Note: the PDK is modified. The flow below ran on IHP SG13G2 with a modified .lib file, in which the cells' delays, pin capacitances and power were randomly rescaled. The results are therefore not those of the original IHP SG13G2. The other PDK files (.lef, .gds, wire RC) are unchanged.

--- src/rtl/mips_debug_pkg.sv ---
// rtl/mips_debug_pkg.sv - shared command bytes, state encodings and sizing helpers for the debug unit
package mips_debug_pkg;

    localparam logic [7:0] CMD_RESET = 8'h52;
    localparam logic [7:0] CMD_CONT  = 8'h43;
    localparam logic [7:0] CMD_STEP  = 8'h53;
    localparam logic [7:0] CMD_DUMP  = 8'h44;
    localparam logic [7:0] CMD_PAUSE = 8'h50;

    localparam int DEFAULT_LEN    = 32;
    localparam int BYTES_PER_WORD = DEFAULT_LEN / 8;

    function automatic int bytes_per_word(input int len);
        return len / 8;
    endfunction

    typedef enum logic [2:0] {
        ST_IDLE,
        ST_RSTM,
        ST_RUN,
        ST_STEP,
        ST_DUMP_ADDR,
        ST_DUMP_LOAD,
        ST_DUMP_XMIT
    } dbg_state_t;

    typedef enum logic [1:0] {
        SER_IDLE,
        SER_SEND,
        SER_WAIT
    } ser_state_t;

endpackage

--- src/rtl/mips_debug_unit_tx_serializer.sv ---
// rtl/mips_debug_unit_tx_serializer.sv - word-to-byte shift register with tx_start/tx_done handshake
module debug_tx_serializer
    import mips_debug_pkg::*;
#(
    parameter int LEN = 8 * BYTES_PER_WORD
) (
    input  logic           clk,
    input  logic           reset,
    input  logic           load,
    input  logic [LEN-1:0] word,
    input  logic           tx_done,
    output logic           tx_start,
    output logic [7:0]     data_out,
    output logic           done
);
    localparam int BPW = bytes_per_word(LEN);
    localparam int CW  = (BPW > 1) ? $clog2(BPW) : 1;

    ser_state_t     state, state_next;
    logic [LEN-1:0] shreg, shreg_next, shreg_shifted;
    logic [CW-1:0]  left, left_next;
    logic           tx_start_next;
    logic [7:0]     data_out_next;

    assign shreg_shifted = shreg >> 8;

    // tx_done is only honoured in WAIT, so a stray pulse while the byte is
    // still being launched (SEND) or between words (IDLE) cannot skip a byte.
    always_comb begin
        state_next    = state;
        shreg_next    = shreg;
        left_next     = left;
        tx_start_next = 1'b0;
        data_out_next = data_out;
        done          = 1'b0;
        case (state)
            SER_IDLE: begin
                if (load) begin
                    shreg_next    = word;
                    data_out_next = word[7:0];
                    tx_start_next = 1'b1;
                    left_next     = CW'(BPW - 1);
                    state_next    = SER_SEND;
                end
            end
            SER_SEND: state_next = SER_WAIT;
            SER_WAIT: begin
                if (tx_done) begin
                    if (left == '0) begin
                        done       = 1'b1;
                        state_next = SER_IDLE;
                    end else begin
                        shreg_next    = shreg_shifted;
                        data_out_next = shreg_shifted[7:0];
                        tx_start_next = 1'b1;
                        left_next     = left - 1'b1;
                        state_next    = SER_SEND;
                    end
                end
            end
            default: state_next = SER_IDLE;
        endcase
    end

    always_ff @(posedge clk) begin
        if (reset) begin
            state    <= SER_IDLE;
            shreg    <= '0;
            left     <= '0;
            tx_start <= 1'b0;
            data_out <= 8'h00;
        end else begin
            state    <= state_next;
            shreg    <= shreg_next;
            left     <= left_next;
            tx_start <= tx_start_next;
            data_out <= data_out_next;
        end
    end

endmodule

--- src/rtl/mips_debug_unit.sv ---
// rtl/mips_debug_unit.sv - UART debug controller: command decode, pipeline enable and snapshot dump
module mips_debug_unit
    import mips_debug_pkg::*;
#(
    parameter int LEN     = 32,
    parameter int N_WORDS = 64,
    parameter int NA      = (N_WORDS > 1) ? $clog2(N_WORDS) : 1
) (
    input  logic           clk,
    input  logic           reset,
    input  logic           rx_done,
    input  logic [7:0]     uart_data_in,
    input  logic           tx_done,
    output logic           tx_start,
    output logic [7:0]     uart_data_out,
    input  logic           halt,
    output logic [NA-1:0]  dump_addr,
    input  logic [LEN-1:0] dump_data,
    output logic           mips_enable,
    output logic           reset_mips,
    output logic           busy
);
    localparam int WW = $clog2(N_WORDS + 1);

    dbg_state_t     state, state_next;
    logic           rstm_second;
    logic           rst_hold;
    logic [WW-1:0]  widx, widx_next;
    logic [LEN-1:0] cycle_cnt;
    logic [LEN-1:0] load_word;
    logic           ser_load;
    logic           ser_done;

    // Word 0 of every dump is the cycle counter; the rest come from the snapshot port.
    assign load_word = (widx == '0) ? cycle_cnt : dump_data;

    always_comb begin
        state_next = state;
        widx_next  = widx;
        ser_load   = 1'b0;
        case (state)
            ST_IDLE: begin
                widx_next = '0;
                if (rx_done) begin
                    case (uart_data_in)
                        CMD_RESET: state_next = ST_RSTM;
                        CMD_CONT:  state_next = halt ? ST_DUMP_ADDR : ST_RUN;
                        CMD_STEP:  state_next = halt ? ST_DUMP_ADDR : ST_STEP;
                        CMD_DUMP:  state_next = ST_DUMP_ADDR;
                        default:   state_next = ST_IDLE;
                    endcase
                end
            end
            ST_RSTM: begin
                if (rstm_second) state_next = ST_IDLE;
            end
            ST_RUN: begin
                if (halt || (rx_done && uart_data_in == CMD_PAUSE)) state_next = ST_DUMP_ADDR;
            end
            ST_STEP:      state_next = ST_DUMP_ADDR;
            ST_DUMP_ADDR: state_next = ST_DUMP_LOAD;
            ST_DUMP_LOAD: begin
                ser_load   = 1'b1;
                state_next = ST_DUMP_XMIT;
            end
            ST_DUMP_XMIT: begin
                if (ser_done) begin
                    if (widx == WW'(N_WORDS)) begin
                        state_next = ST_IDLE;
                    end else begin
                        widx_next  = widx + 1'b1;
                        state_next = ST_DUMP_ADDR;
                    end
                end
            end
            default: state_next = ST_IDLE;
        endcase
    end

    // Outputs are registered from state_next so a command seen in cycle t
    // takes effect in cycle t+1; rst_hold stretches reset_mips one cycle past reset.
    always_ff @(posedge clk) begin
        if (reset) begin
            state       <= ST_IDLE;
            rstm_second <= 1'b0;
            rst_hold    <= 1'b1;
            widx        <= '0;
            dump_addr   <= '0;
            cycle_cnt   <= '0;
            mips_enable <= 1'b0;
            reset_mips  <= 1'b1;
            busy        <= 1'b0;
        end else begin
            state       <= state_next;
            widx        <= widx_next;
            rstm_second <= (state == ST_RSTM);
            rst_hold    <= 1'b0;
            reset_mips  <= rst_hold || (state_next == ST_RSTM);
            mips_enable <= (state_next == ST_RUN) || (state_next == ST_STEP);
            busy        <= (state_next != ST_IDLE);
            if (state == ST_DUMP_ADDR)
                dump_addr <= (widx == '0) ? '0 : NA'(widx - 1'b1);
            if (state == ST_RSTM)
                cycle_cnt <= '0;
            else if (mips_enable && cycle_cnt != '1)
                cycle_cnt <= cycle_cnt + 1'b1;
        end
    end

    debug_tx_serializer #(
        .LEN(LEN)
    ) u_tx_serializer (
        .clk      (clk),
        .reset    (reset),
        .load     (ser_load),
        .word     (load_word),
        .tx_done  (tx_done),
        .tx_start (tx_start),
        .data_out (uart_data_out),
        .done     (ser_done)
    );

endmodule

--- config.mk ---
export PLATFORM = ihp-sg13g2
export DESIGN_NAME = mips_debug_unit
export DESIGN_NICKNAME = d
export VERILOG_FILES = /design/src/rtl/mips_debug_pkg.sv /design/src/rtl/mips_debug_unit_tx_serializer.sv /design/src/rtl/mips_debug_unit.sv
export SDC_FILE = /design/constraint.sdc
export NUM_CORES = 1
export LEC_CHECK = 0
export BUFFER_PORTS_ARGS = -buffer_cell sg13g2_buf_4
export CORE_MARGIN = 25
export CORE_UTILIZATION = 64
export CTS_BUF_LIST = sg13g2_buf_16
export CTS_CLUSTER_DIAMETER = 200
export DETAILED_ROUTE_END_ITERATION = 10
export LIB_FILES = /design/modified/sg13g2_stdcell_typ_1p20V_25C.lib
export PLACE_DENSITY_LB_ADDON = 0.05
export SLEW_MARGIN = 20
export SYNTH_ARGS = -nofsm -noshare
export SYNTH_HDL_FRONTEND = slang
export SYNTH_SLANG_ARGS = --single-unit
--- constraint.sdc ---
create_clock -name clk -period 5.49 [get_ports clk]
set_clock_uncertainty 0.15 [all_clocks]
set_input_delay 0.549 -clock clk [delete_from_list [all_inputs] [get_ports clk]]
set_output_delay 0.549 -clock clk [all_outputs]
set_load 0.1 [all_outputs]
--- ihp-sg13g2_excerpts/config.mk ---
# Some lines of ihp-sg13g2/config.mk
# The design's config.mk overrides what is set with ?=.
export DONT_USE_CELLS += \
sg13g2_lgcp_1 \
sg13g2_sighold \
sg13g2_slgcp_1 \
sg13g2_dfrbp_2
export IO_PLACER_V ?= Metal2
export IO_PLACER_H ?= Metal3
export MIN_ROUTING_LAYER    ?= Metal2
export MAX_ROUTING_LAYER    ?= Metal5
--- ihp-sg13g2_excerpts/tech.lef ---
# Some lines of ihp-sg13g2/lef/sg13g2_tech.lef
LAYER Metal2
  TYPE ROUTING ;
  DIRECTION VERTICAL ;
  PITCH 0.48 ;
  WIDTH 0.20 ;
END Metal2
LAYER Metal3
  TYPE ROUTING ;
  DIRECTION HORIZONTAL ;
  PITCH 0.42 ;
  WIDTH 0.20 ;
END Metal3
LAYER Metal4
  TYPE ROUTING ;
  DIRECTION VERTICAL ;
  PITCH 0.48 ;
  WIDTH 0.20 ;
END Metal4
LAYER Metal5
  TYPE ROUTING ;
  DIRECTION HORIZONTAL ;
  PITCH 0.42 ;
  WIDTH 0.20 ;
END Metal5
# Some lines of ihp-sg13g2/lef/sg13g2_stdcell.lef
SITE CoreSite
  CLASS CORE ;
  SIZE 0.48 BY 3.78 ;
END CoreSite
--- ihp-sg13g2_excerpts/setRC.tcl ---
# Some lines of ihp-sg13g2/setRC.tcl
# kohm/um and pF/um, for estimates until the routed wires are extracted.
set_layer_rc -layer Metal2 -resistance 2.53519E-03 -capacitance 1.69121E-04
set_layer_rc -layer Metal3 -resistance 1.54329E-03 -capacitance 1.82832E-04
set_layer_rc -layer Metal4 -resistance 6.31424E-04 -capacitance 1.66454E-04
set_layer_rc -layer Metal5 -resistance 6.84051E-04 -capacitance 8.57431E-05
set_wire_rc -signal -resistance 2.07259E-03 -capacitance 1.73072E-04
set_wire_rc -clock -resistance 2.48603E-03 -capacitance 1.44812E-04
--- ihp-sg13g2_excerpts/modified/cells.lib ---
/* modified .lib (not the original values) */
/* Excerpt of the modified library that the flow read. Cells: for some kinds of gate, the type with
   the most total area after synthesis. Some cells of the worst setup path after layout are
   included. Some of that path's arcs have their delay table, with only the index points near the
   path's slews and loads. Where several tables fit an arc's edges, the slowest sets its delay;
   tables that set no delay on this path are left out. The other tables are samples, cut to their
   first index points. Other cells, attributes and tables are omitted. */
/* /design/modified/sg13g2_stdcell_typ_1p20V_25C.lib (modified) */
library (sg13g2_stdcell_typ_1p20V_25C) {
  delay_model : table_lookup;
  capacitive_load_unit (1,pf);
  leakage_power_unit : "1pW";
  time_unit : "1ns";
  voltage_unit : "1V";
  nom_voltage : 1.2;
  power_lut_template (POWER_7x7ds1) {
    variable_1 : input_transition_time;
    variable_2 : total_output_net_capacitance;
  }
  lu_table_template (TIMING_DELAY_7x7ds1) {
    variable_1 : input_net_transition;
    variable_2 : total_output_net_capacitance;
  }
  power_lut_template (passive_POWER_7x1ds1) {
    variable_1 : input_transition_time;
  }
  cell (sg13g2_a21oi_1) {
    area : 9.072;
    cell_leakage_power : 72.1205;
    pin (Y) {
      direction : "output";
      function : "!((A1*A2)+B1)";
      max_capacitance : 0.3;
      internal_power () {
        related_pin : "B1";
        rise_power (POWER_7x7ds1) {
          index_1 ("0.0186, 0.0966");
          index_2 ("0.001, 0.0234");
          values ( \
            "0.00284417, 0.00341164", \
            "0.00276878, 0.00309601" \
          );
        }
      }
    }
    pin (A1) {
      direction : "input";
      capacitance : 0.00283308;
    }
    pin (A2) {
      direction : "input";
      capacitance : 0.00286652;
    }
    pin (B1) {
      direction : "input";
      capacitance : 0.00270559;
    }
  }
  cell (sg13g2_a221oi_1) {
    area : 14.5152;
    pin (Y) {
      direction : "output";
      function : "!((A1*A2)+(B1*B2)+C1)";
      max_capacitance : 0.3;
      timing () {
        related_pin : "B1";
        timing_sense : negative_unate;
        timing_type : combinational;
        when : "(A1 * !A2 * B2 * !C1)";
        cell_rise (TIMING_DELAY_7x7ds1) {
          index_1 ("0.0186, 0.0966");
          index_2 ("0.001, 0.0234");
          values ( \
            "0.153651, 0.476934", \
            "0.196589, 0.52478" \
          );
        }
      }
    }
    pin (A1) {
      direction : "input";
      capacitance : 0.00278856;
    }
    pin (A2) {
      direction : "input";
      capacitance : 0.00282232;
    }
    pin (B1) {
      direction : "input";
      capacitance : 0.00274906;
    }
    pin (B2) {
      direction : "input";
      capacitance : 0.00283935;
    }
    pin (C1) {
      direction : "input";
      capacitance : 0.00268455;
    }
  }
  cell (sg13g2_and4_1) {
    area : 14.5152;
    cell_leakage_power : 69.8781;
    pin (X) {
      direction : "output";
      function : "(A*B*C*D)";
      max_capacitance : 0.3;
      timing () {
        related_pin : "A";
        timing_sense : positive_unate;
        timing_type : combinational;
        cell_rise (TIMING_DELAY_7x7ds1) {
          index_1 ("0.0186, 0.0966, 0.174");
          index_2 ("0.001, 0.0234");
          values ( \
            "0.111507, 0.192717", \
            "0.140983, 0.222865", \
            "0.165056, 0.247837" \
          );
        }
      }
    }
    pin (A) {
      direction : "input";
      capacitance : 0.00215649;
    }
    pin (B) {
      direction : "input";
      capacitance : 0.00227117;
    }
    pin (C) {
      direction : "input";
      capacitance : 0.00226698;
    }
    pin (D) {
      direction : "input";
      capacitance : 0.00227423;
    }
  }
  cell (sg13g2_buf_1) {
    area : 7.2576;
    cell_leakage_power : 63.9839;
    pin (X) {
      direction : "output";
      function : "A";
      max_capacitance : 0.3;
      timing () {
        related_pin : "A";
        timing_sense : positive_unate;
        timing_type : combinational;
        cell_fall (TIMING_DELAY_7x7ds1) {
          index_1 ("0.0966, 0.174, 0.3294");
          index_2 ("0.039, 0.0648, 0.108");
          values ( \
            "0.237294, 0.314264, 0.44289", \
            "0.266019, 0.343194, 0.471768", \
            "0.3076, 0.38486, 0.513477" \
          );
        }
      }
    }
    pin (A) {
      direction : "input";
      capacitance : 0.00235393;
    }
  }
  cell (sg13g2_dfrbpq_1) {
    area : 48.9888;
    cell_leakage_power : 219.522;
    pin (Q) {
      direction : "output";
      function : "IQ";
      max_capacitance : 0.3;
      timing () {
        related_pin : "CLK";
        timing_sense : non_unate;
        timing_type : rising_edge;
        cell_fall (TIMING_DELAY_7x7ds1) {
          index_1 ("0.0186, 0.0966");
          index_2 ("0.001, 0.0234, 0.039");
          values ( \
            "0.220628, 0.299039, 0.348535", \
            "0.274408, 0.353, 0.402692" \
          );
        }
      }
    }
    pin (CLK) {
      direction : "input";
      capacitance : 0.00288047;
      internal_power () {
        rise_power (passive_POWER_7x1ds1) {
          index_1 ("0.0186, 0.0966");
          values ( \
            "0.012041, 0.0116199" \
          );
        }
      }
    }
    pin (D) {
      direction : "input";
      capacitance : 0.0014764;
    }
    pin (RESET_B) {
      direction : "input";
      capacitance : 0.00529013;
    }
    ff (IQ,IQN) {
      clear : "RESET_B'";
      clocked_on : "CLK";
      next_state : "D";
    }
  }
  cell (sg13g2_inv_1) {
    area : 5.4432;
    cell_leakage_power : 28.3514;
    pin (Y) {
      direction : "output";
      function : "!(A)";
      max_capacitance : 0.3;
      timing () {
        related_pin : "A";
        timing_sense : negative_unate;
        timing_type : combinational;
        cell_rise (TIMING_DELAY_7x7ds1) {
          index_1 ("0.0186, 0.0966, 0.174");
          index_2 ("0.001, 0.0234");
          values ( \
            "0.020976, 0.0865948", \
            "0.0406301, 0.129927", \
            "0.0504485, 0.164251" \
          );
        }
      }
    }
    pin (A) {
      direction : "input";
      capacitance : 0.00206456;
    }
  }
  cell (sg13g2_mux2_1) {
    area : 18.144;
    cell_leakage_power : 88.682;
    pin (X) {
      direction : "output";
      function : "(!S*A0)+(S*A1)";
      max_capacitance : 0.3;
      timing () {
        related_pin : "S";
        timing_sense : positive_unate;
        timing_type : combinational;
        when : "(!A0 * A1)";
        cell_fall (TIMING_DELAY_7x7ds1) {
          index_1 ("0.0966, 0.174, 0.3294, 0.6408");
          index_2 ("0.001, 0.0234, 0.039");
          values ( \
            "0.135946, 0.200724, 0.236449", \
            "0.157474, 0.22357, 0.259498", \
            "0.190533, 0.259942, 0.296077", \
            "0.237447, 0.313256, 0.350467" \
          );
        }
      }
      internal_power () {
        related_pin : "S";
        rise_power (POWER_7x7ds1) {
          index_1 ("0.0186, 0.0966, 0.174");
          index_2 ("0.001, 0.0234, 0.039");
          values ( \
            "0.0146136, 0.0152264, 0.0152706", \
            "0.0144665, 0.0150482, 0.0151423", \
            "0.0144163, 0.014884, 0.0149832" \
          );
        }
      }
    }
    pin (A0) {
      direction : "input";
      capacitance : 0.00214102;
    }
    pin (A1) {
      direction : "input";
      capacitance : 0.00222115;
    }
    pin (S) {
      direction : "input";
      capacitance : 0.00388874;
    }
  }
  cell (sg13g2_nand2_1) {
    area : 7.2576;
    cell_leakage_power : 37.373;
    pin (Y) {
      direction : "output";
      function : "!(A*B)";
      max_capacitance : 0.3;
      timing () {
        related_pin : "A";
        timing_sense : negative_unate;
        timing_type : combinational;
        cell_rise (TIMING_DELAY_7x7ds1) {
          index_1 ("0.0186, 0.0966");
          index_2 ("0.001, 0.0234");
          values ( \
            "0.0295334, 0.112918", \
            "0.0568173, 0.168367" \
          );
        }
      }
    }
    pin (A) {
      direction : "input";
      capacitance : 0.0026262;
    }
    pin (B) {
      direction : "input";
      capacitance : 0.00271009;
    }
  }
  cell (sg13g2_nor2_1) {
    area : 7.2576;
    cell_leakage_power : 51.4126;
    pin (Y) {
      direction : "output";
      function : "!(A+B)";
      max_capacitance : 0.3;
      timing () {
        related_pin : "B";
        timing_sense : negative_unate;
        timing_type : combinational;
        cell_fall (TIMING_DELAY_7x7ds1) {
          index_1 ("0.174, 0.3294");
          index_2 ("0.001, 0.0234");
          values ( \
            "0.0594525, 0.168031", \
            "0.0750674, 0.224059" \
          );
        }
      }
    }
    pin (A) {
      direction : "input";
      capacitance : 0.00252376;
    }
    pin (B) {
      direction : "input";
      capacitance : 0.00242282;
    }
  }
  cell (sg13g2_o21ai_1) {
    area : 9.072;
    cell_leakage_power : 58.2544;
    pin (Y) {
      direction : "output";
      function : "!((A1+A2)*B1)";
      max_capacitance : 0.3;
      timing () {
        related_pin : "A1";
        timing_sense : negative_unate;
        timing_type : combinational;
        cell_rise (TIMING_DELAY_7x7ds1) {
          index_1 ("0.0186, 0.0966");
          index_2 ("0.001, 0.0234");
          values ( \
            "0.0842203, 0.28177", \
            "0.120139, 0.3226" \
          );
        }
      }
    }
    pin (A1) {
      direction : "input";
      capacitance : 0.00276467;
    }
    pin (A2) {
      direction : "input";
      capacitance : 0.00273929;
    }
    pin (B1) {
      direction : "input";
      capacitance : 0.0026319;
    }
  }
  cell (sg13g2_or3_1) {
    area : 12.7008;
    cell_leakage_power : 71.9346;
    pin (X) {
      direction : "output";
      function : "(A+B+C)";
      max_capacitance : 0.3;
    }
    pin (A) {
      direction : "input";
      capacitance : 0.00207538;
    }
    pin (B) {
      direction : "input";
      capacitance : 0.0020221;
    }
    pin (C) {
      direction : "input";
      capacitance : 0.00192246;
    }
  }
  cell (sg13g2_or4_1) {
    area : 14.5152;
    pin (X) {
      direction : "output";
      function : "(A+B+C+D)";
      max_capacitance : 0.3;
      timing () {
        related_pin : "C";
        timing_sense : positive_unate;
        timing_type : combinational;
        cell_fall (TIMING_DELAY_7x7ds1) {
          index_1 ("0.0966, 0.174");
          index_2 ("0.001, 0.0234");
          values ( \
            "0.324252, 0.471752", \
            "0.36036, 0.509303" \
          );
        }
      }
      timing () {
        related_pin : "D";
        timing_sense : positive_unate;
        timing_type : combinational;
        cell_fall (TIMING_DELAY_7x7ds1) {
          index_1 ("0.0966, 0.174");
          index_2 ("0.0234, 0.039");
          values ( \
            "0.428672, 0.498834", \
            "0.469859, 0.540536" \
          );
        }
      }
    }
    pin (A) {
      direction : "input";
      capacitance : 0.00207028;
    }
    pin (B) {
      direction : "input";
      capacitance : 0.00199772;
    }
    pin (C) {
      direction : "input";
      capacitance : 0.00197151;
    }
    pin (D) {
      direction : "input";
      capacitance : 0.00190583;
    }
  }
  cell (sg13g2_tiehi) {
    area : 7.2576;
    cell_leakage_power : 21.4845;
    pin (L_HI) {
      direction : "output";
      function : "1";
    }
  }
  cell (sg13g2_xnor2_1) {
    area : 14.5152;
    cell_leakage_power : 149.971;
    pin (Y) {
      direction : "output";
      function : "!(A^B)";
      max_capacitance : 0.3;
      timing () {
        related_pin : "A";
        timing_sense : non_unate;
        timing_type : combinational;
        cell_rise (TIMING_DELAY_7x7ds1) {
          index_1 ("0.0186, 0.0966, 0.174");
          index_2 ("0.001, 0.0234");
          values ( \
            "0.0750666, 0.257253", \
            "0.113074, 0.301645", \
            "0.136685, 0.339986" \
          );
        }
      }
    }
    pin (A) {
      direction : "input";
      capacitance : 0.00511583;
    }
    pin (B) {
      direction : "input";
      capacitance : 0.00463036;
    }
  }
}
The following results are with the modified .lib, not the original.
== Use of the excerpt's cells after synthesis ==
{| class="wikitable"
|+ Instances and area
! cell type !! number !! area (µm²)
|-
| dfrbpq_1 || 90 || 4409.0
|-
| mux2_1 || 43 || 780.2
|-
| a21oi_1 || 44 || 399.2
|-
| nor2_1 || 55 || 399.2
|-
| o21ai_1 || 35 || 317.5
|-
| buf_1 || 37 || 268.5
|-
| nand2_1 || 34 || 246.8
|-
| a221oi_1 || 16 || 232.2
|-
| and4_1 || 14 || 203.2
|-
| inv_1 || 29 || 157.9
|-
| or3_1 || 12 || 152.4
|-
| xnor2_1 || 5 || 72.6
|-
| or4_1 || 4 || 58.1
|-
| tiehi || 1 || 7.3
|-
| types not in the excerpt (25) || 167 || 1988.0
|-
| total || 586 || 9692.0
|}

== Slew, load and delay along the final worst setup path ==
With extracted wires. A load is pins plus wire; the timer also models wire resistance, so a delay can differ from the table's value at that load.

* Path type: reg2reg
* Clock arrival at the launching flip-flop: 0.2970 ns

{| class="wikitable"
|+ Arcs
! cell type !! arc !! edges !! wire delay to the input (ns) !! input slew (ns) !! fanout !! output load (pF) !! cell delay (ns)
|-
| dfrbpq_1 || CLK->Q || rise->fall || 0.0000 || 0.0373 || 7 || 0.0275 || 0.3245
|-
| or4_1 || C->X || fall->fall || 0.0006 || 0.1285 || 4 || 0.0157 || 0.4364
|-
| or4_1 || D->X || fall->fall || 0.0000 || 0.1402 || 6 || 0.0336 || 0.4973
|-
| buf_1 || A->X || fall->fall || 0.0009 || 0.2266 || 8 || 0.0442 || 0.2952
|-
| buf_1 || A->X || fall->fall || 0.0008 || 0.1910 || 8 || 0.0418 || 0.2783
|-
| mux2_1 || S->X || fall->fall || 0.0010 || 0.1810 || 1 || 0.0107 || 0.1877
|-
| a221oi_1 || B1->Y || fall->rise || 0.0002 || 0.0574 || 1 || 0.0052 || 0.2363
|-
| nor2_1 || B->Y || rise->fall || 0.0000 || 0.2261 || 1 || 0.0018 || 0.0693
|}

* Arrival time: 2.6255 ns
* Data required time: 5.4704 ns
* Setup slack: 2.8450 ns

The following results are with the modified .lib, not the original.
==> impl_metrics.py <==
metrics = {
    "clocking": {
        "cts_buffers": 17,
        "cts_setup_buffers": 0,
        "clock_sinks": 90,
        "cts_tree": "built",
        "clockBufferDepth": 2,
        "clk_pin_slew_ns": 0.04,
        "cts_root_buffer": "buf_16",
        "clk_latency_ns": 0.31,
        "cts_max_level": 4,
        "post_cts_resized": 0,
        "holdBufCountCts": 0,
    },
    "synthesis": {
        "ys_seq_elements": 90,
        "synth-seq-area-share_pct": 45.5,
        "synthCells": 586,
        "synth_area_um2": 9690,
        "synth_commonest_cells": "dfrbpq_1 (90), nor2_1 (55), a21oi_1 (44)",
        "synth_top_cell_area_share_pct": 45.5,
        "yosys_warnings": 1,
        "synth_ff_type": "dfrbpq_1",
        "synth_top_area_cell": "dfrbpq_1",
        "synthTopCellsByArea": "dfrbpq_1 (45%), mux2_1 (8.0%), nor2_1 (4.1%)",
        "avgSynthCellArea_um2": 16.5,
        "synth.most_common_cell": "dfrbpq_1",
        "yosysUniqueCellTypes": 39,
    },
    "sta": {
        "relSlewSlack_pct": 79.7,
        "report.final.slew_viol_count": 0,
        "tns_ns": 0,
        "worstMarginPinSlew_ns": 0.509,
        "final.min_clock_period_ns": 2.65,
        "hold_viol": 0,
        "final-setup-viol-count": 0,
        "fmax_mhz": 378,
        "period_share_pct": 48.2,
        "drv_fanout": 1,
        "grt_setup_unrepaired": "false",
    },
    "setup_path": {
        "critPathRequiredTime_ns": 5.47,
        "slowest_stage": "or4_1",
        "timing.rr.end": "u_tx_serializer.data_out[0]",
        "slowest_delay_ns": 0.50,
        "cp-start-kind": "flop",
        "cp_max_fo": 8,
        "r2r_cells": 7,
        "worst_setup_path_end_kind": "flop",
        "crit_type": "reg2reg",
        "r2r_start": "widx[2]",
        "r2r_slack_ns": 2.84,
        "critPathArrivalTime_ns": 2.63,
        "path_cells": "or4_1 -> or4_1 -> buf_1 -> buf_1 -> mux2_1 -> a221oi_1 -> nor2_1",
    },
    "power": {
        "total_power_uw": 1880,
        "powerDensity_nw_per_um2": 162,
        "max-vdd-ir-drop_mv": 3.29,
        "p_leak_uw": 0.123,
    },
    "final_layout": {
        "layout-drive-gt1-share_pct": 13.0,
        "n_fill_cell": 605,
        "layout-area-overhead-vs-synth_pct": 20.0,
        "instances_no_fill": 745,
        "fin_nets": 786,
        "num_antenna_cells": 0,
    },
    "drt": {
        "drt_iter0_markers": 415,
        "wl_per_cell_um": 26.3,
        "vias": 4687,
        "antenna_left": 0,
        "vias_per_cell": 6.29,
        "first_pass_iters": 5,
        "drt_wl_total_mm": 19.6,
        "route.detailed.drc": 0,
    },
    "global_route": {
        "grt_pass1_vias": 4699,
        "grt_pass1_wl_mm": 31.4,
        "antenna_found_initial": 0,
        "grt_max_degree": 17,
        "grt_use_total_pct": 8.81,
        "grt-ovfl-total": 0,
    },
    "floorplan": {
        "dieArea_um2": 30000,
        "rows": 32,
        "core_area_um2": 14800,
        "die_h_um": 173,
        "die_x_um": 173,
        "ioPinCount": 63,
        "tap_cells": 0,
        "initial_core_util_pct": 65.5,
    },
    "hold_path": {
        "hold_depth": 1,
        "whs_endpoint": "rst_hold",
        "holdCritStartpoint": "reset",
        "hold_class": "in2reg",
    },
    "placed_design": {
        "portBuffers": 62,
        "dp.cells": 722,
        "gp_congestion": 0.512,
        "dp_hpwl_mm": 15.3,
    },
    "outcome": {
        "status": "complete, but fails checks",
        "violations": "max-fanout violations",
    },
    "job": {
        "maxCapViolations": 0,
    },
}
state kept, by name, summed over array words and instances, names as in the netlist:
name	cells
rst_hold	1
cycle_cnt	32
widx	7
u_tx_serializer.state	2
u_tx_serializer.shreg	25
dump_addr	6
state	3
u_tx_serializer.tx_start	1
rstm_second	1
u_tx_serializer.data_out	7
u_tx_serializer.left	2
busy	1
reset_mips	1
mips_enable	1
cells in the final DEF (no fill, tap or decap), types with 17 or more instances in the layout:
master	instances
nor4_1	20
buf_4	62
tiehi	90
a21oi_1	44
mux2_1	43
nand2_1	34
dfrbpq_1	90
buf_1	43
o21ai_1	35
inv_1	35
nor2_1	55
buf_16	17
worst max-delay path, delay by kind of cell, from the launching register on:
family          cells  cell delay, ns
mux                 1            0.19
compound gates      1            0.24
buf+inv             2            0.58
flops               1            0.32
simple gates        3            1.01
kinds of logic after synthesis:
group,count (synthesis),share of synthesized area (%)
AO/OA/AOI/OAI,117,12.5
buffers and inverters,89,9.23
multiplexers,43,8.05
XOR/XNOR,6,0.899
flip-flops,90,45.5
AND/OR/NAND/NOR,240,23.8
other,1,0.0749
area by class of cell:
class / count / area (um^2) / area share (%)
clock buffers: 17 / 771 / 6.63
repair buffers: 105 / 1210 / 10.4
multi-input cells: 406 / 4380 / 37.7
inverters: 31 / 176 / 1.51
clock inverters: 6 / 32.7 / 0.281
flip-flops and latches: 90 / 4410 / 37.9
tie cells: 90 / 653 / 5.61
per-layer routing:
| layer | wire [um] | GRT usage, % |
|---|---|---|
| Metal2 | 10000 | 22.2 |
| Metal5 | 0 | 0 |
| Metal4 | 927 | 0.161 |
| Metal3 | 8600 | 13.8 |
power by group:
| part | internal (uW) | total, uW | switching (uW) |
|---|---|---|---|
| clock | 586 | 797 | 210 |
| combinational | 45.9 | 109 | 62.6 |
| sequential | 975 | 978 | 3.08 |
| total | 1610 | 1880 | 276 |
worst max-delay path by stage:
stage                start                           to  slack (ns)  cells past startpoint
6_report           widx[2]  u_tx_serializer.data_out[0]        2.84                      7
5_1_grt            widx[1]                      widx[3]        2.65                      6
4_1_cts            widx[1]  u_tx_serializer.data_out[0]        2.87                      7
3_5_place_dp       tx_done                      widx[4]        2.89                      7
3_3_place_gp       tx_done                      widx[3]        2.94                      7
2_1_floorplan  mips_enable                cycle_cnt[23]        3.20                      7
metrics by stage:
stage	worst slack [ns]	utilization [%]	hold WS, ns	instance area, um^2
after global routing	2.65	78.6	0.217	11600
after CTS	2.87	78.6	0.211	11600
final	2.84	78.6	0.234	11600
after detailed placement	2.89	73.2	0.244	10800
after global placement	2.94	73.2	0.241	10800
after floorplan	3.20	-	0.224	10300
No activity file was read; power rests on OpenSTA's default activity.
